<file path="src/rtl/enc_pkg.sv">
// Shared encoder constants and scheduler types for the encoder input-port scheduler.
package enc_pkg;

  localparam int unsigned EGF_DIM       = 4;
  localparam int unsigned ENC_SYM       = 2;
  localparam int unsigned RSC_MES_LEN   = 8;
  localparam int unsigned DATA_W        = ENC_SYM * EGF_DIM;
  localparam int unsigned MES_BEATS_DEF = RSC_MES_LEN / ENC_SYM;
  localparam int unsigned SRC_NUM_DEF   = 4;
  localparam int unsigned SID_W_DEF     = $clog2(SRC_NUM_DEF);

  typedef enum logic {
    SCH_IDLE,
    SCH_BUSY
  } sch_phase_e;

  // Counter width that stays legal when the count range collapses to a single value.
  function automatic int unsigned cnt_width(input int unsigned n);
    return (n > 1) ? $clog2(n) : 1;
  endfunction

endpackage

</file>
<file path="src/rtl/enc_rr_picker.sv">
// Combinational round-robin search: first asserted request at or after ptr, wrapping.
module enc_rr_picker #(
  parameter int unsigned SRC_NUM = 4,
  parameter int unsigned SID_W   = $clog2(SRC_NUM)
) (
  input  logic [SRC_NUM-1:0] req,
  input  logic [SID_W-1:0]   ptr,
  output logic [SID_W-1:0]   idx,
  output logic               any
);

  logic [SID_W-1:0] cand;

  always_comb begin
    idx  = '0;
    any  = 1'b0;
    cand = '0;
    for (int unsigned i = 0; i < SRC_NUM; i++) begin
      cand = SID_W'((32'(ptr) + i) % SRC_NUM);
      if (!any && req[cand]) begin
        any = 1'b1;
        idx = cand;
      end
    end
  end

endmodule

</file>
<file path="src/rtl/enc_src_scheduler.sv">
// Round-robin scheduler sharing one encoder input port among SRC_NUM sources, one codeword per grant.
module enc_src_scheduler
  import enc_pkg::*;
#(
  parameter int unsigned SRC_NUM   = SRC_NUM_DEF,
  parameter int unsigned MES_BEATS = MES_BEATS_DEF,
  parameter int unsigned ENC_LAT   = 2,
  parameter int unsigned SID_W     = $clog2(SRC_NUM)
) (
  input  logic                           clk,
  input  logic                           rst_n,
  input  logic [SRC_NUM-1:0]             src_valid,
  input  logic [SRC_NUM-1:0]             src_last,
  input  logic [SRC_NUM-1:0][DATA_W-1:0] src_data,
  output logic [SRC_NUM-1:0]             src_ready,
  input  logic                           con_stall,
  output logic                           gen_valid,
  output logic [DATA_W-1:0]              gen_data,
  output logic [SID_W-1:0]               enc_sid,
  output logic                           enc_sid_vld,
  output logic                           frm_err
);

  localparam int unsigned CNT_W = cnt_width(MES_BEATS);

  sch_phase_e          state_q, state_d;
  logic [SID_W-1:0]    grant_q, grant_d;
  logic [SID_W-1:0]    rr_ptr_q, rr_ptr_d;
  logic [CNT_W-1:0]    beat_cnt_q, beat_cnt_d;
  logic [SID_W-1:0]    pick_idx;
  logic                pick_any;
  logic [SRC_NUM-1:0]  grant_oh;
  logic                last_beat;

  enc_rr_picker #(
    .SRC_NUM (SRC_NUM),
    .SID_W   (SID_W)
  ) u_picker (
    .req (src_valid),
    .ptr (rr_ptr_q),
    .idx (pick_idx),
    .any (pick_any)
  );

  assign last_beat = (beat_cnt_q == CNT_W'(MES_BEATS - 1));

  always_ff @(posedge clk or negedge rst_n) begin
    if (!rst_n) begin
      state_q    <= SCH_IDLE;
      grant_q    <= '0;
      rr_ptr_q   <= '0;
      beat_cnt_q <= '0;
    end else begin
      state_q    <= state_d;
      grant_q    <= grant_d;
      rr_ptr_q   <= rr_ptr_d;
      beat_cnt_q <= beat_cnt_d;
    end
  end

  // Grant is only sampled in IDLE, so a codeword can never be split across sources.
  always_comb begin
    state_d    = state_q;
    grant_d    = grant_q;
    rr_ptr_d   = rr_ptr_q;
    beat_cnt_d = beat_cnt_q;
    unique case (state_q)
      SCH_IDLE: begin
        if (pick_any) begin
          state_d = SCH_BUSY;
          grant_d = pick_idx;
        end
      end
      SCH_BUSY: begin
        if (gen_valid) begin
          if (last_beat) begin
            beat_cnt_d = '0;
            rr_ptr_d   = (grant_q == SID_W'(SRC_NUM - 1)) ? '0 : grant_q + SID_W'(1);
            state_d    = SCH_IDLE;
          end else begin
            beat_cnt_d = beat_cnt_q + CNT_W'(1);
          end
        end
      end
      default: state_d = SCH_IDLE;
    endcase
  end

  always_comb begin
    grant_oh          = '0;
    grant_oh[grant_q] = 1'b1;
    gen_valid         = (state_q == SCH_BUSY) && src_valid[grant_q] && !con_stall;
    src_ready         = ((state_q == SCH_BUSY) && !con_stall) ? grant_oh : '0;
    gen_data          = gen_valid ? src_data[grant_q] : '0;
  end

  always_ff @(posedge clk or negedge rst_n) begin
    if (!rst_n) begin
      frm_err <= 1'b0;
    end else if (gen_valid && (src_last[grant_q] != last_beat)) begin
      frm_err <= 1'b1;
    end
  end

  // The id pipe free-runs so enc_sid tracks the encoder's fixed latency, not its stalls.
  if (ENC_LAT == 0) begin : g_sid_bypass
    assign enc_sid_vld = gen_valid;
    assign enc_sid     = grant_q;
  end else begin : g_sid_pipe
    logic [ENC_LAT-1:0][SID_W:0] pipe_q;

    always_ff @(posedge clk or negedge rst_n) begin
      if (!rst_n) begin
        pipe_q <= '0;
      end else begin
        pipe_q[0] <= {gen_valid, grant_q};
        for (int unsigned i = 1; i < ENC_LAT; i++) begin
          pipe_q[i] <= pipe_q[i-1];
        end
      end
    end

    assign {enc_sid_vld, enc_sid} = pipe_q[ENC_LAT-1];
  end

endmodule

</file>
<file path="config.mk">
export PLATFORM = ihp-sg13g2
export DESIGN_NAME = enc_src_scheduler
export DESIGN_NICKNAME = d
export VERILOG_FILES = /design/src/rtl/enc_pkg.sv /design/src/rtl/enc_rr_picker.sv /design/src/rtl/enc_src_scheduler.sv
export SDC_FILE = /design/constraint.sdc
export NUM_CORES = 1
export LEC_CHECK = 0
export ABC_CLOCK_PERIOD_IN_PS = 1100
export BUFFER_PORTS_ARGS = -buffer_cell sg13g2_buf_2
export CAP_MARGIN = 20
export CORE_ASPECT_RATIO = 0.75
export CORE_UTILIZATION = 25
export CTS_CLUSTER_DIAMETER = 60
export DETAILED_ROUTE_END_ITERATION = 16
export PLACE_DENSITY = 0.52
export SYNTH_ARGS = -nofsm -noshare
export SYNTH_HDL_FRONTEND = slang
export SYNTH_SLANG_ARGS = --single-unit
</file>
<file path="constraint.sdc">
create_clock -name clk -period 1.1 [get_ports clk]
set_clock_uncertainty 0.1 [all_clocks]
set_input_delay 0 -clock clk [delete_from_list [all_inputs] [get_ports clk]]
set_output_delay 0 -clock clk [all_outputs]
set_load 0.005 [all_outputs]
</file>
# Word level (Yosys, flattened, before mapping)
# Cells that the tools add are included.
dict set report op_classes {
  n_bitwise 1
  muxes 32
  n_addsub 5
  eq_ne 3
  n_reduce_logical 15
  mul 0
  div_mod_pow 0
  n_shift 0
  n_lt_le_gt_ge 6
}
# op count
set ops {}
lappend ops {{$bmux 8 s2} 1}
lappend ops {{$mux 8} 2}
lappend ops {{$lt 2x3->1 const B} 5}
lappend ops {{$mux 1} 14}
lappend ops {{$bmux 1 s2} 6}
lappend ops {{$mux 2} 6}
lappend ops {{$logic_and 1x1->1} 8}
lappend ops {{$add 2x1->2 const B} 3}
lappend ops {{$add 2x2->2 const B} 2}
lappend ops {{$eq 2x2->1 const B} 2}
lappend ops {{$logic_not 1->1} 4}
lappend ops {{$mux 4} 1}
lappend ops {{$reduce_and 2->1} 2}
lappend ops {{$reduce_and 3->1} 1}
lappend ops {{$demux 1 s2} 1}
lappend ops {{$ge 2x1->1 const B} 1}
lappend ops {{$pmux 1 s2} 1}
lappend ops {{$ne 1x1->1} 1}
lappend ops {{$not 1->1} 1}
dict set report word_totals {
  romBits 0
  ff_bits 14
  latchBits 0
  mem_count 0
  wordCells 69
  output_inout_bits 17
  ram_bits 0
}

# Depth between registers and ports, before layout
# Gate-level depths: netlist of the first run.
dict set report logic_depth {
  depth_word 14
  depth_mapped 6
}

# By module
# Synthesis of the first run repeated with hierarchy kept, for this count alone.
dict set report unflattened {
  cells_unflattened 85
  area_unflattened_um2 1716.4
}
# mod seq_area_each_um2 instances cells_per_inst area_each_um2
set modules_own_cells {}
lappend modules_own_cells {enc_src_scheduler 685.8 1 71 1580.3}
lappend modules_own_cells {enc_rr_picker 0.0 1 14 136.1}

# Worst setup path before layout of the first run
# Ideal clock, no wire load.
dict set report synth_path {
  path_type {reg2reg}
  from {register grant_q[1]}
  to {register rr_ptr_q[1]}
  arrival_time_ns 0.853
  stages_incl_launch_ff 7
  required_time_ns 0.878
  n_path_buf 1
  setup_slack_ns 0.025
  path_cell_list {dfrbpq_1 -> buf_8 -> mux2_1 -> nor2b_1 -> a21o_2 -> nor2b_2 -> mux2_1}
}
dict set report synth_via {
  elab_chain_len 5
}
# element line_no
set synth_rtl {}
lappend synth_rtl {{start, declared} enc_src_scheduler.sv:27} ;# logic [SID_W-1:0] grant_q, grant_d;
lappend synth_rtl {{start signal, assigned} enc_src_scheduler.sv:55} ;# grant_q <= grant_d;
lappend synth_rtl {{$bmux 1 s2} enc_src_scheduler.sv:92} ;# gen_valid = (state_q == SCH_BUSY) && src_valid[grant_q] && !con_stall;
lappend synth_rtl {{$mux 1 (implied by the code)} enc_src_scheduler.sv:92}
lappend synth_rtl {{$logic_and 1x1->1 (2 in a row)} enc_src_scheduler.sv:92}
lappend synth_rtl {{$reduce_and 3->1 (no source line)} --}
lappend synth_rtl {{end signal, assigned} enc_src_scheduler.sv:56} ;# rr_ptr_q <= rr_ptr_d;
lappend synth_rtl {{end, declared} enc_src_scheduler.sv:28} ;# logic [SID_W-1:0] rr_ptr_q, rr_ptr_d;
# Parallel ways exist; a longest one is shown, timed or not. The select of a mux whose other input is x is not followed.
# A chain may end at the register's enable or synchronous reset.

# Final worst setup path of the first run
dict set report layout_path {
  from {register grant_q[1]}
  to {output gen_data[7]}
}
dict set report layout_via {
  elab_chain_len 5
}
# element line_no
set layout_rtl {}
lappend layout_rtl {{$bmux 1 s2} enc_src_scheduler.sv:92}
lappend layout_rtl {{$mux 1 (implied by the code)} enc_src_scheduler.sv:92}
lappend layout_rtl {{$logic_and 1x1->1 (2 in a row)} enc_src_scheduler.sv:92}
lappend layout_rtl {{$mux 8 *} enc_src_scheduler.sv:94} ;# gen_data = gen_valid ? src_data[grant_q] : '0;
lappend layout_rtl {{end, declared} enc_src_scheduler.sv:18} ;# output logic [DATA_W-1:0] gen_data,
# Mark *: on every way between the ends. The rest lies on a longest branch, timed or not. The select of a mux whose other input is x is not followed.

==> results of run 1 <==
[worst max path at each step]
stage / start / cells after the start / to / slack (ps)
6_report: grant_q[1]$_DFFE_PN0P_ / 6 / gen_data[7] / -40
5_1_grt: grant_q[1]$_DFFE_PN0P_ / 6 / gen_data[1] / -80
4_1_cts: grant_q[1]$_DFFE_PN0P_ / 6 / gen_data[7] / -40
3_5_place_dp: grant_q[1]$_DFFE_PN0P_ / 5 / gen_data[7] / -50
3_3_place_gp: grant_q[1]$_DFFE_PN0P_ / 5 / gen_data[0] / 10
2_1_floorplan: grant_q[1]$_DFFE_PN0P_ / 6 / rr_ptr_q[1]$_DFFE_PN0P_ / 30
[logic make-up (layout without fill, tap and decap cells)]
logic type | Yosys count | after routing | synth area share [%]
xor gates and xnor gates | 4 | 4 | 3.41
DFF | 14 | 14 | 40.3
muxes | 13 | 13 | 24.4
and+or+nand+nor | 36 | 36 | 19.0
AOI/OAI and AO/OA | 11 | 11 | 7.24
buffers and inverters | 11 | 84 | 5.75
[registers in the layout (all words and copies together) (netlist names)]
name and flops:
g_sid_pipe.pipe_q 3, beat_cnt_q 2, enc_sid 2, grant_q 2
rr_ptr_q 2, enc_sid_vld 1, frm_err 1, state_q 1
[cells in the mapped netlist]
| master | instances |
|---|---|
| inv_1 | 4 |
| nand3b_1 | 2 |
| a21o_1 | 2 |
| and2_1 | 11 |
| nor2b_1 | 4 |
| nand2_1 | 5 |
| nor2b_2 | 1 |
| buf_4 | 1 |
| a221oi_1 | 2 |
| nand4_1 | 1 |
| a21oi_1 | 3 |
| buf_1 | 4 |
| nor2_1 | 8 |
| nand2b_1 | 1 |
| mux2_1 | 4 |
| nor3_1 | 1 |
| xor2_1 | 2 |
| buf_2 | 1 |
| or4_1 | 1 |
| buf_8 | 1 |
| nor4_1 | 1 |
| dfrbpq_1 | 14 |
| xnor2_1 | 2 |
| a21o_2 | 1 |
| o21ai_1 | 3 |
| mux4_1 | 9 |
[metal layers]
| metal | up-vias | GRT usage (%) | wire length (um) |
|---|---|---|---|
| Metal1 | 482 | - | - |
| Metal2 | 368 | 9.95 | 2080 |
| Metal3 | 4 | 8.17 | 2440 |
| Metal4 | 0 | 0 | 10 |
| Metal5 | - | 0 | 0 |
[through the flow]
| stage | cells | total power [mW] | util (%) | instance area, um2 |
|---|---|---|---|---|
| final | 162 | 2.56 | 37.9 | 2450 |
| after global routing | 162 | 2.71 | 37.9 | 2450 |
| after detailed placement | 153 | 2.23 | 34.8 | 2250 |
| after global placement | 153 | 2.21 | 34.8 | 2250 |
| after CTS | 162 | 2.52 | 37.3 | 2410 |
| after floorplan | 89 | 1.91 | - | 1700 |
[final cells by class]
cell class / count / area (um2) / share of cell area (%)
clock buffers: 3 / 43.5 / 1.78
flip-flops and latches: 14 / 689 / 28.1
repair buffers: 77 / 769 / 31.4
multi-input cells: 64 / 927 / 37.8
inverters: 4 / 21.8 / 0.888
[power by group through the flow]
stage | Combinational [mW] | Clock (mW) | Sequential, mW
floorplan | 0.834 | 0 | 1.08
global placement | 1.12 | 0 | 1.10
detailed placement | 1.13 | 0 | 1.10
CTS | 1.22 | 0.211 | 1.10
global route | 1.36 | 0.233 | 1.12
finish | 1.26 | 0.207 | 1.10
[timing repair]
action                     in CTS  in global routing
pin swaps                       0                  1
hold buffers                    3                  0
hold endpoints to repair        9                  0
setup buffers                   3                  0
setup endpoints to repair      13                 15
resized for setup               9                  6
[critical path, delay by kind of cell, from the launching register on]
kind | cells | cell delay, ps
AO/OA/AOI/OAI | 1 | 150
flip-flops | 1 | 210
multiplexers | 1 | 180
buffers and inverters | 2 | 170
AND/OR/NAND/NOR | 2 | 150
==> flow_summary.html, run 1 <==
<table>
<tr><th>Metric</th><th>Value</th></tr>
<tr><th colspan="2">Drt</th></tr>
<tr><td>Per-cell via count in the routed design</td><td>5.27</td></tr>
<tr><td>Number of antenna-violating nets in the routed design</td><td>0</td></tr>
<tr><td>Count of routing violations after the opening detailed-route iteration</td><td>68</td></tr>
<tr><td>Final routed wirelength across all metal layers</td><td>4530 um</td></tr>
<tr><td>First-pass iteration count of the detailed router</td><td>4</td></tr>
<tr><td>WL per Instance</td><td>28.0 um</td></tr>
<tr><td>Vias</td><td>854</td></tr>
<tr><td>Post-route DRC</td><td>0</td></tr>
<tr><th colspan="2">Placed design</th></tr>
<tr><td>Minimum setup slack after placement</td><td>-45.9 ps</td></tr>
<tr><td>Placed wire-length estimate after detailed placement</td><td>3850 um</td></tr>
<tr><td>Final weighted congestion in routability-driven placement</td><td>0.615</td></tr>
<tr><td>Number of buffers inserted by port buffering</td><td>59</td></tr>
<tr><th colspan="2">Status</th></tr>
<tr><td>Run status</td><td>finished, violations left</td></tr>
<tr><td>Violations in the final reports</td><td>negative setup slack</td></tr>
<tr><th colspan="2">Synth</th></tr>
<tr><td>Count of synthesis-stage warnings from yosys</td><td>1</td></tr>
<tr><td>Syn_nets</td><td>132</td></tr>
<tr><td>Top cells by area in the synthesized netlist</td><td>dfrbpq_1, mux4_1, and2_1</td></tr>
<tr><td>Number of storage elements in the synthesis netlist</td><td>14</td></tr>
<tr><td>Top cell type by total area after synthesis</td><td>dfrbpq_1</td></tr>
<tr><td>Syn Std Cell Area</td><td>1700 um2</td></tr>
<tr><td>Area share of the leading cell type in the synthesized netlist</td><td>40.3%</td></tr>
<tr><td>Synthesized netlist cell count</td><td>89</td></tr>
<tr><td>Average cell area after synthesis</td><td>19.1 um2</td></tr>
<tr><td>Register area share after synthesis</td><td>40.3%</td></tr>
<tr><td>Netlist cell types</td><td>26</td></tr>
<tr><th colspan="2">Timing</th></tr>
<tr><td>Final setup violation count</td><td>10</td></tr>
<tr><td>Setup TNS</td><td>-318 ps</td></tr>
<tr><td>Hold Vio Cnt, Final</td><td>0</td></tr>
<tr><td>Top achievable clock speed</td><td>875 MHz</td></tr>
<tr><td>Final worst-path setup slack</td><td>-42.3 ps</td></tr>
<tr><td>Slew Limit Fails</td><td>0</td></tr>
<tr><td>Actual slew at the worst max-slew pin</td><td>200 ps</td></tr>
<tr><td>Number of max-fanout violations in the final report</td><td>0</td></tr>
<tr><td>Unrepaired setup endpoints after global routing</td><td>yes</td></tr>
<tr><td>Final critical-path share of the clock period</td><td>104%</td></tr>
<tr><td>Final critical-path required period</td><td>1140 ps</td></tr>
<tr><td>Worst hold slack after final layout</td><td>4.08 ps</td></tr>
<tr><td>Slew headroom</td><td>92.0%</td></tr>
<tr><th colspan="2">Hold path</th></tr>
<tr><td>Type of the most critical hold path</td><td>input port to flop</td></tr>
<tr><td>Launch instance of the worst min-delay path</td><td>src_valid[1]</td></tr>
<tr><td>Depth of the worst hold-timing path</td><td>5</td></tr>
<tr><td>Capture endpoint of the worst hold path</td><td>grant_q[0]$_DFFE_PN0P_</td></tr>
<tr><th colspan="2">Floorplanning</th></tr>
<tr><td>Core Region</td><td>6470 um2</td></tr>
<tr><td>Starting Density</td><td>26.3%</td></tr>
<tr><td>Die X</td><td>130 um</td></tr>
<tr><td>IO Pins</td><td>60</td></tr>
<tr><td>Num rows</td><td>18</td></tr>
<tr><td>Die Outline Area</td><td>13900 um2</td></tr>
<tr><td>Well tap count</td><td>0</td></tr>
<tr><td>Die H</td><td>106 um</td></tr>
<tr><th colspan="2">Finish</th></tr>
<tr><td>Most common cell after layout, fill and taps aside</td><td>buf_2</td></tr>
<tr><td>Diodes inserted</td><td>0</td></tr>
<tr><td>Nets@finish</td><td>207</td></tr>
<tr><td>Area Overhead vs Synth</td><td>43.9%</td></tr>
<tr><td>Filler cells</td><td>426</td></tr>
<tr><td>Highest-count cells in the layout ignoring fill and taps</td><td>buf_2, dfrbpq_1, and2_1, mux4_1</td></tr>
<tr><td>Fraction of final layout cells with drive strength greater than 1</td><td>45.7%</td></tr>
<tr><th colspan="2">Power</th></tr>
<tr><td>Share of power burned in the clock network</td><td>8.1%</td></tr>
<tr><td>Worst IR Drop VDD</td><td>5710 uV</td></tr>
<tr><td>Total leakage power</td><td>265 nW</td></tr>
<tr><td>Pwr/cell area</td><td>1050 nW/um2</td></tr>
<tr><td>Internal portion of total power</td><td>1.90 mW</td></tr>
<tr><td>Reported net switching power</td><td>0.663 mW</td></tr>
<tr><td>Relative contribution of combinational cells to total power</td><td>49.0%</td></tr>
<tr><td>Switching power share of the total</td><td>25.9%</td></tr>
<tr><td>Seq pwr share</td><td>42.9%</td></tr>
<tr><th colspan="2">Clock network</th></tr>
<tr><td># H-tree levels</td><td>1</td></tr>
<tr><td>Clock net sink count</td><td>14</td></tr>
<tr><td>Cell at the root of the clock tree</td><td>buf_4</td></tr>
<tr><td>TritonCTS Buffers</td><td>3</td></tr>
<tr><td>Bufs on Longest Clock Path</td><td>2</td></tr>
<tr><td>Clock latency on the worst-skew pair</td><td>180 ps</td></tr>
<tr><td>Clock-pin transition on the worst setup and hold timing paths</td><td>50 ps</td></tr>
<tr><td>Clock tree from TritonCTS</td><td>built</td></tr>
<tr><th colspan="2">Flow run</th></tr>
<tr><td>Max-cap viol count</td><td>0</td></tr>
<tr><th colspan="2">GRT</th></tr>
<tr><td>Global-route wire length before repair</td><td>6730 um</td></tr>
<tr><td>Initial antenna violation count</td><td>0</td></tr>
<tr><td>Global router's overall resource usage</td><td>4.47%</td></tr>
<tr><td>Sum of overflow across all layers after global routing</td><td>0</td></tr>
<tr><td>Number of global-route vias before repair</td><td>952</td></tr>
<tr><td>Maximum number of pins on one net before global-route repair</td><td>9</td></tr>
<tr><th colspan="2">Setup path</th></tr>
<tr><td>Kind of end point of the critical path</td><td>output port</td></tr>
<tr><td>Critical Path Max Stage Delay</td><td>210 ps</td></tr>
<tr><td>Sort of element at the start of the critical path</td><td>flop</td></tr>
<tr><td>Worst EP required</td><td>1000 ps</td></tr>
<tr><td>Chain of cells forming the critical path</td><td>mux2_1 &gt; nor2b_1 &gt; a21o_2 &gt; buf_8 &gt; and2_1 &gt; buf_2</td></tr>
<tr><td>Critical path arrival</td><td>1040 ps</td></tr>
<tr><td>Class of the most critical setup path</td><td>flop to output port</td></tr>
<tr><td>Library cell contributing the largest single delay on the critical path</td><td>dfrbpq_2</td></tr>
<tr><td>RR Startpoint</td><td>grant_q[1]$_DFFE_PN0P_</td></tr>
<tr><td>Max Fanout on Critical Path</td><td>7</td></tr>
<tr><td>R2R cell count</td><td>5</td></tr>
<tr><td>Reg-to-reg slack, setup</td><td>-10 ps</td></tr>
<tr><td>Critical register-to-register path endpoint</td><td>rr_ptr_q[0]$_DFFE_PN0P_</td></tr>
</table>
No activity file was read; power rests on OpenSTA's default activity.
==> run 2, diff against run 1 <==
- HOLD_SLACK_MARGIN: default -> 0.1
==> flow_summary.html, run 2 (synthesis results as in run 1) <==
<table>
<tr><th>Metric</th><th>Value</th></tr>
<tr><th colspan="2">Power</th></tr>
<tr><td>Power Total</td><td>2.61 mW</td></tr>
<tr><td>Internal portion of total power</td><td>1.94 mW</td></tr>
<tr><td>Share of power burned in the clock network</td><td>7.9%</td></tr>
<tr><td>Seq pwr share</td><td>42.2%</td></tr>
<tr><td>Worst IR Drop VDD</td><td>5380 uV</td></tr>
<tr><td>Switching power share of the total</td><td>25.7%</td></tr>
<tr><td>Relative contribution of combinational cells to total power</td><td>49.9%</td></tr>
<tr><td>Pwr/cell area</td><td>1030 nW/um2</td></tr>
<tr><td>Total leakage power</td><td>262 nW</td></tr>
<tr><td>Reported net switching power</td><td>0.670 mW</td></tr>
<tr><th colspan="2">Timing</th></tr>
<tr><td>Setup TNS</td><td>-353 ps</td></tr>
<tr><td>Hold Vio Cnt, Final</td><td>0</td></tr>
<tr><td>Final critical-path share of the clock period</td><td>104%</td></tr>
<tr><td>Final critical-path required period</td><td>1150 ps</td></tr>
<tr><td>Slew Limit Fails</td><td>0</td></tr>
<tr><td>Final worst-path setup slack</td><td>-45.7 ps</td></tr>
<tr><td>Top achievable clock speed</td><td>873 MHz</td></tr>
<tr><td>Number of max-fanout violations in the final report</td><td>0</td></tr>
<tr><td>Slew headroom</td><td>91.9%</td></tr>
<tr><td>Actual slew at the worst max-slew pin</td><td>202 ps</td></tr>
<tr><td>Final setup violation count</td><td>11</td></tr>
<tr><td>Unrepaired setup endpoints after global routing</td><td>yes</td></tr>
<tr><th colspan="2">Placed design</th></tr>
<tr><td>Final weighted congestion in routability-driven placement</td><td>0.615</td></tr>
<tr><td>Total placed instance area</td><td>2250 um2</td></tr>
<tr><td>Placed wire-length estimate after detailed placement</td><td>3850 um</td></tr>
<tr><td>Number of buffers inserted by port buffering</td><td>59</td></tr>
<tr><th colspan="2">Status</th></tr>
<tr><td>Violations in the final reports</td><td>negative setup slack</td></tr>
<tr><td>Run status</td><td>finished, violations left</td></tr>
<tr><th colspan="2">Hold path</th></tr>
<tr><td>Launch instance of the worst min-delay path</td><td>src_valid[3]</td></tr>
<tr><td>Type of the most critical hold path</td><td>input port to flop</td></tr>
<tr><th colspan="2">Floorplanning</th></tr>
<tr><td>Core Region</td><td>6470 um2</td></tr>
<tr><td>Num rows</td><td>18</td></tr>
<tr><td>Starting Density</td><td>26.3%</td></tr>
<tr><td>Die H</td><td>106 um</td></tr>
<tr><td>Well tap count</td><td>0</td></tr>
<tr><td>Die X</td><td>130 um</td></tr>
<tr><td>IO Pins</td><td>60</td></tr>
<tr><td>Die Outline Area</td><td>13900 um2</td></tr>
<tr><th colspan="2">Finish</th></tr>
<tr><td>Filler cells</td><td>421</td></tr>
<tr><td>Area Overhead vs Synth</td><td>48.1%</td></tr>
<tr><td>Flip-flop count of the largest register after layout</td><td>3</td></tr>
<tr><td>Top reg by flops</td><td>g_sid_pipe.pipe_q</td></tr>
<tr><td>Final std cell area, no fill</td><td>2520 um2</td></tr>
<tr><td>Fraction of final layout cells with drive strength greater than 1</td><td>44.3%</td></tr>
<tr><td>Nets@finish</td><td>212</td></tr>
<tr><td>Diodes inserted</td><td>0</td></tr>
<tr><td>Highest-count cells in the layout ignoring fill and taps</td><td>buf_2, dfrbpq_1, and2_1, mux4_1, buf_1</td></tr>
<tr><td>Most common cell after layout, fill and taps aside</td><td>buf_2</td></tr>
<tr><th colspan="2">Setup path</th></tr>
<tr><td>Crit path launch</td><td>grant_q[1]$_DFFE_PN0P_</td></tr>
<tr><td>Endpoint of the worst setup timing path</td><td>gen_data[7]</td></tr>
<tr><td>Sort of element at the start of the critical path</td><td>flop</td></tr>
<tr><td>Class of the most critical setup path</td><td>flop to output port</td></tr>
<tr><td>Reg-to-reg slack, setup</td><td>-10 ps</td></tr>
<tr><td>Max Fanout on Critical Path</td><td>7</td></tr>
<tr><td>R2R cell count</td><td>5</td></tr>
<tr><td>Critical path arrival</td><td>1050 ps</td></tr>
<tr><td>RR Startpoint</td><td>grant_q[1]$_DFFE_PN0P_</td></tr>
<tr><td>Kind of end point of the critical path</td><td>output port</td></tr>
<tr><td>Worst EP required</td><td>1000 ps</td></tr>
<tr><td>Critical register-to-register path endpoint</td><td>rr_ptr_q[0]$_DFFE_PN0P_</td></tr>
<tr><th colspan="2">GRT</th></tr>
<tr><td>Initial antenna violation count</td><td>0</td></tr>
<tr><td>Global router's overall resource usage</td><td>4.57%</td></tr>
<tr><td>Global-route wire length before repair</td><td>6900 um</td></tr>
<tr><td>Number of global-route vias before repair</td><td>996</td></tr>
<tr><td>Maximum number of pins on one net before global-route repair</td><td>9</td></tr>
<tr><td>Sum of overflow across all layers after global routing</td><td>0</td></tr>
<tr><th colspan="2">Drt</th></tr>
<tr><td>WL per Instance</td><td>27.8 um</td></tr>
<tr><td>Final routed wirelength across all metal layers</td><td>4640 um</td></tr>
<tr><td>First-pass iteration count of the detailed router</td><td>4</td></tr>
<tr><td>Count of routing violations after the opening detailed-route iteration</td><td>43</td></tr>
<tr><td>Per-cell via count in the routed design</td><td>5.24</td></tr>
<tr><td>Post-route DRC</td><td>0</td></tr>
<tr><td>Number of antenna-violating nets in the routed design</td><td>0</td></tr>
<tr><td>Vias</td><td>875</td></tr>
<tr><th colspan="2">Clock network</th></tr>
<tr><td>Bufs on Longest Clock Path</td><td>2</td></tr>
<tr><td>Clock tree from TritonCTS</td><td>built</td></tr>
<tr><td>Clock net sink count</td><td>14</td></tr>
<tr><td>TritonCTS Buffers</td><td>3</td></tr>
<tr><td># H-tree levels</td><td>1</td></tr>
<tr><td>Clock latency on the worst-skew pair</td><td>180 ps</td></tr>
<tr><td>Clock-pin transition on the worst setup and hold timing paths</td><td>50 ps</td></tr>
<tr><td>Cell at the root of the clock tree</td><td>buf_4</td></tr>
<tr><th colspan="2">Flow run</th></tr>
<tr><td>Max-cap viol count</td><td>0</td></tr>
</table>
-- run 2: changes by cell type in the layout (fill, tap and decap cells not counted) --
cell           change
dlygate4sd3_1      +4
buf_1              +1
-- run 2: cell type report --
cell class              count  area, um2  share of cell area (%)
flip-flops and latches     14        689                    27.3
multi-input cells          64        927                    36.7
inverters                   4       21.8                   0.863
clock buffers               3       43.5                    1.73
repair buffers             82        842                    33.4
-- run 2: stage by stage --
step	setup WS [ps]	utilization (%)	cells	hold slack (ps)
2_1_floorplan	25.1	-	89	-2.99
3_3_place_gp	12.5	34.8	153	84.3
3_5_place_dp	-45.9	34.8	153	84.2
4_1_cts	-43.6	38.3	166	102
5_1_grt	-93.3	39.0	167	117
6_report	-45.7	39.0	167	101
-- run 2: worst min-delay path by stage --
stage                     depth (start not counted)  slack (ps)                   endpoint
after global routing                              0         120       enc_sid[0]$_DFF_PN0_
after detailed placement                          0          80       enc_sid[0]$_DFF_PN0_
final                                             5         100     grant_q[1]$_DFFE_PN0P_
after CTS                                         5         100     grant_q[1]$_DFFE_PN0P_
after global placement                            0          80      enc_sid_vld$_DFF_PN0_
after floorplan                                   0          -3  beat_cnt_q[0]$_DFFE_PN0P_
-- run 2: power groups by stage --
stage	combinational [mW]	clock [mW]	sequential, mW
3_5_place_dp	1.13	0	1.10
6_report	1.30	0.205	1.10
2_1_floorplan	0.834	0	1.08
4_1_cts	1.25	0.211	1.10
5_1_grt	1.41	0.233	1.12
3_3_place_gp	1.12	0	1.10
-- run 2: worst max-delay path, stage by stage, from the launching register on --
cell and delay [ps]:
dfrbpq_2 210, mux2_1 180, nor2b_1 80, a21o_2 150
buf_8 90, and2_1 70, buf_2 80
-- run 2: metal layers --
layer	wire length, um	part of all wire (%)	track usage [%]	vias up
Metal3	2440	53	8.35	6
Metal4	23	0.50	0	0
Metal2	2180	47	10.2	377
Metal5	0	0	0	-
Metal1	-	-	-	492
-- run 2: repair_timing --
item / in CTS / in global routing
setup endpoints to repair: 13 / 14
endpoints found under the hold margin: 12 / 0
pin swaps: 0 / 1
gates resized for setup: 9 / 6
hold buffers: 7 / 0
setup buffers: 3 / 1
==> run 3, diff against run 2 <==
- CORE_MARGIN: default -> 20
==> flow_summary.html, run 3 (synthesis results as in run 1) <==
<table>
<tr><th>Metric</th><th>Value</th></tr>
<tr><th colspan="2">Status</th></tr>
<tr><td>Run status</td><td>finished, violations left</td></tr>
<tr><td>Violations in the final reports</td><td>negative setup slack</td></tr>
<tr><th colspan="2">Hold path</th></tr>
<tr><td>Capture endpoint of the worst hold path</td><td>grant_q[1]$_DFFE_PN0P_</td></tr>
<tr><td>Type of the most critical hold path</td><td>input port to flop</td></tr>
<tr><td>Launch instance of the worst min-delay path</td><td>src_valid[3]</td></tr>
<tr><td>Depth of the worst hold-timing path</td><td>6</td></tr>
<tr><th colspan="2">Clock network</th></tr>
<tr><td>Clock-pin transition on the worst setup and hold timing paths</td><td>50 ps</td></tr>
<tr><td>Bufs on Longest Clock Path</td><td>2</td></tr>
<tr><td>Cell at the root of the clock tree</td><td>buf_4</td></tr>
<tr><td>TritonCTS Buffers</td><td>3</td></tr>
<tr><td>Clock net sink count</td><td>14</td></tr>
<tr><td># H-tree levels</td><td>1</td></tr>
<tr><td>Clock tree from TritonCTS</td><td>built</td></tr>
<tr><td>Clock latency on the worst-skew pair</td><td>180 ps</td></tr>
<tr><th colspan="2">Setup path</th></tr>
<tr><td>Class of the most critical setup path</td><td>flop to output port</td></tr>
<tr><td>Worst EP required</td><td>1000 ps</td></tr>
<tr><td>Max Fanout on Critical Path</td><td>7</td></tr>
<tr><td>Sort of element at the start of the critical path</td><td>flop</td></tr>
<tr><td>Reg-to-reg slack, setup</td><td>-40 ps</td></tr>
<tr><td>Critical register-to-register path endpoint</td><td>beat_cnt_q[1]$_DFFE_PN0P_</td></tr>
<tr><td>RR Startpoint</td><td>grant_q[1]$_DFFE_PN0P_</td></tr>
<tr><td>R2R cell count</td><td>7</td></tr>
<tr><td>Critical path arrival</td><td>1090 ps</td></tr>
<tr><td>Kind of end point of the critical path</td><td>output port</td></tr>
<tr><th colspan="2">Drt</th></tr>
<tr><td>Per-cell via count in the routed design</td><td>5.32</td></tr>
<tr><td>WL per Instance</td><td>27.8 um</td></tr>
<tr><td>Total length of routed Metal3 wires</td><td>2570 um</td></tr>
<tr><td>Top Metal Used</td><td>Metal3</td></tr>
<tr><td>Routed Metal2 length</td><td>2060 um</td></tr>
<tr><td>Count of routing violations after the opening detailed-route iteration</td><td>14</td></tr>
<tr><td>Metal4 WL post-DR</td><td>0 um</td></tr>
<tr><td>Final routed wirelength across all metal layers</td><td>4640 um</td></tr>
<tr><td>Number of antenna-violating nets in the routed design</td><td>0</td></tr>
<tr><td>Vias</td><td>888</td></tr>
<tr><td>First-pass iteration count of the detailed router</td><td>4</td></tr>
<tr><td>Post-route DRC</td><td>0</td></tr>
<tr><th colspan="2">Timing</th></tr>
<tr><td>Setup TNS</td><td>-754 ps</td></tr>
<tr><td>Final worst-path setup slack</td><td>-86.1 ps</td></tr>
<tr><td>Top achievable clock speed</td><td>843 MHz</td></tr>
<tr><td>Final critical-path share of the clock period</td><td>108%</td></tr>
<tr><td>Slew headroom</td><td>90.8%</td></tr>
<tr><td>Number of max-fanout violations in the final report</td><td>0</td></tr>
<tr><td>Slew Limit Fails</td><td>0</td></tr>
<tr><td>Actual slew at the worst max-slew pin</td><td>231 ps</td></tr>
<tr><td>Unrepaired setup endpoints after global routing</td><td>yes</td></tr>
<tr><td>Final setup violation count</td><td>12</td></tr>
<tr><td>Hold Vio Cnt, Final</td><td>0</td></tr>
<tr><td>Final critical-path required period</td><td>1190 ps</td></tr>
<tr><td>Worst hold slack after final layout</td><td>94.2 ps</td></tr>
<tr><th colspan="2">GRT</th></tr>
<tr><td>Initial antenna violation count</td><td>0</td></tr>
<tr><td>Global router's overall resource usage</td><td>4.28%</td></tr>
<tr><td>Global-route wire length before repair</td><td>7060 um</td></tr>
<tr><td>Number of global-route vias before repair</td><td>1016</td></tr>
<tr><td>Maximum number of pins on one net before global-route repair</td><td>9</td></tr>
<tr><td>Sum of overflow across all layers after global routing</td><td>0</td></tr>
<tr><th colspan="2">Placed design</th></tr>
<tr><td>Placed instance count</td><td>152</td></tr>
<tr><td>Number of buffers inserted by port buffering</td><td>59</td></tr>
<tr><td>Final weighted congestion in routability-driven placement</td><td>0.619</td></tr>
<tr><td>Placed wire-length estimate after detailed placement</td><td>3790 um</td></tr>
<tr><td>Minimum setup slack after placement</td><td>36.6 ps</td></tr>
<tr><th colspan="2">Floorplanning</th></tr>
<tr><td>Well tap count</td><td>0</td></tr>
<tr><td>Num rows</td><td>18</td></tr>
<tr><td>Die X</td><td>135 um</td></tr>
<tr><td>IO Pins</td><td>60</td></tr>
<tr><td>Core Region</td><td>6470 um2</td></tr>
<tr><td>Die Outline Area</td><td>15100 um2</td></tr>
<tr><td>Die H</td><td>111 um</td></tr>
<tr><td>Starting Density</td><td>26.3%</td></tr>
<tr><th colspan="2">Finish</th></tr>
<tr><td>Most common cell after layout, fill and taps aside</td><td>buf_2</td></tr>
<tr><td>Number of standard cells in the final layout excluding fillers</td><td>167</td></tr>
<tr><td>Top reg by flops</td><td>g_sid_pipe.pipe_q</td></tr>
<tr><td>Fraction of final layout cells with drive strength greater than 1</td><td>44.3%</td></tr>
<tr><td>Nets@finish</td><td>212</td></tr>
<tr><td>Diodes inserted</td><td>0</td></tr>
<tr><td>Highest-count cells in the layout ignoring fill and taps</td><td>buf_2, dfrbpq_1, and2_1, buf_1, mux4_1</td></tr>
<tr><td>Area Overhead vs Synth</td><td>48.1%</td></tr>
<tr><td>Flip-flop count of the largest register after layout</td><td>3</td></tr>
<tr><th colspan="2">Power</th></tr>
<tr><td>Pwr/cell area</td><td>1040 nW/um2</td></tr>
<tr><td>Reported net switching power</td><td>0.685 mW</td></tr>
<tr><td>Share of power burned in the clock network</td><td>7.9%</td></tr>
<tr><td>Worst IR Drop VDD</td><td>3260 uV</td></tr>
<tr><td>Relative contribution of combinational cells to total power</td><td>49.9%</td></tr>
<tr><td>Seq pwr share</td><td>42.3%</td></tr>
<tr><td>Total leakage power</td><td>265 nW</td></tr>
<tr><td>Power Total</td><td>2.62 mW</td></tr>
<tr><td>Internal portion of total power</td><td>1.93 mW</td></tr>
<tr><td>Switching power share of the total</td><td>26.2%</td></tr>
<tr><th colspan="2">Flow run</th></tr>
<tr><td>Max-cap viol count</td><td>0</td></tr>
</table>
## run 3: through the flow
stage / util (%) / cell area (um2)
detailed placement: 35.0 / 2260
global placement: 35.0 / 2260
finish: 39.0 / 2520
CTS: 38.7 / 2500
floorplan: - / 1700
global route: 39.0 / 2520
## run 3: metal layers
layer   up-vias  global-route usage, %
Metal1      491                      -
Metal2      397                   8.38
Metal3        0                   8.65
Metal4        0                      0
Metal5        -                      0
## run 3: critical path, stage by stage, from the launching register on
cell	delay (ps)
dfrbpq_2	210
mux2_1	170
nor2b_2	90
a21o_2	140
buf_8	80
buf_16	70
and2_1	70
buf_2	80
## run 3: area by class of cell
| type | instances | area [um2] |
|---|---|---|
| multi-input cells | 64 | 931 |
| fillers | 405 | 3940 |
| repair buffers | 82 | 838 |
| flip-flops and latches | 14 | 689 |
| clock buffers | 3 | 43.5 |
| inverters | 4 | 21.8 |
## run 3: worst max-delay path by stage
stage,startpoint,end,slack [ps],depth (start not counted)
2_1_floorplan,grant_q[1]$_DFFE_PN0P_,rr_ptr_q[1]$_DFFE_PN0P_,30,6
3_3_place_gp,grant_q[1]$_DFFE_PN0P_,frm_err$_DFFE_PN0P_,60,4
3_5_place_dp,grant_q[1]$_DFFE_PN0P_,beat_cnt_q[1]$_DFFE_PN0P_,40,6
4_1_cts,grant_q[1]$_DFFE_PN0P_,gen_data[7],-80,7
5_1_grt,grant_q[1]$_DFFE_PN0P_,gen_data[1],-140,7
6_report,grant_q[1]$_DFFE_PN0P_,gen_data[7],-90,7
## run 3: what timing repair did
action                                  CTS  global route
setup buffers                             6             2
resized for setup                         7             3
hold buffers                              6             0
hold endpoints to repair                 11             0
pin swaps                                 1             1
endpoints found under the setup margin    9            15
## run 3: power groups by stage
stage / logic [mW] / clock network, mW / registers (mW)
after CTS: 1.28 / 0.210 / 1.10
final: 1.31 / 0.206 / 1.11
after floorplan: 0.834 / 0 / 1.08
after global routing: 1.41 / 0.229 / 1.13
after detailed placement: 1.14 / 0 / 1.11
after global placement: 1.14 / 0 / 1.10
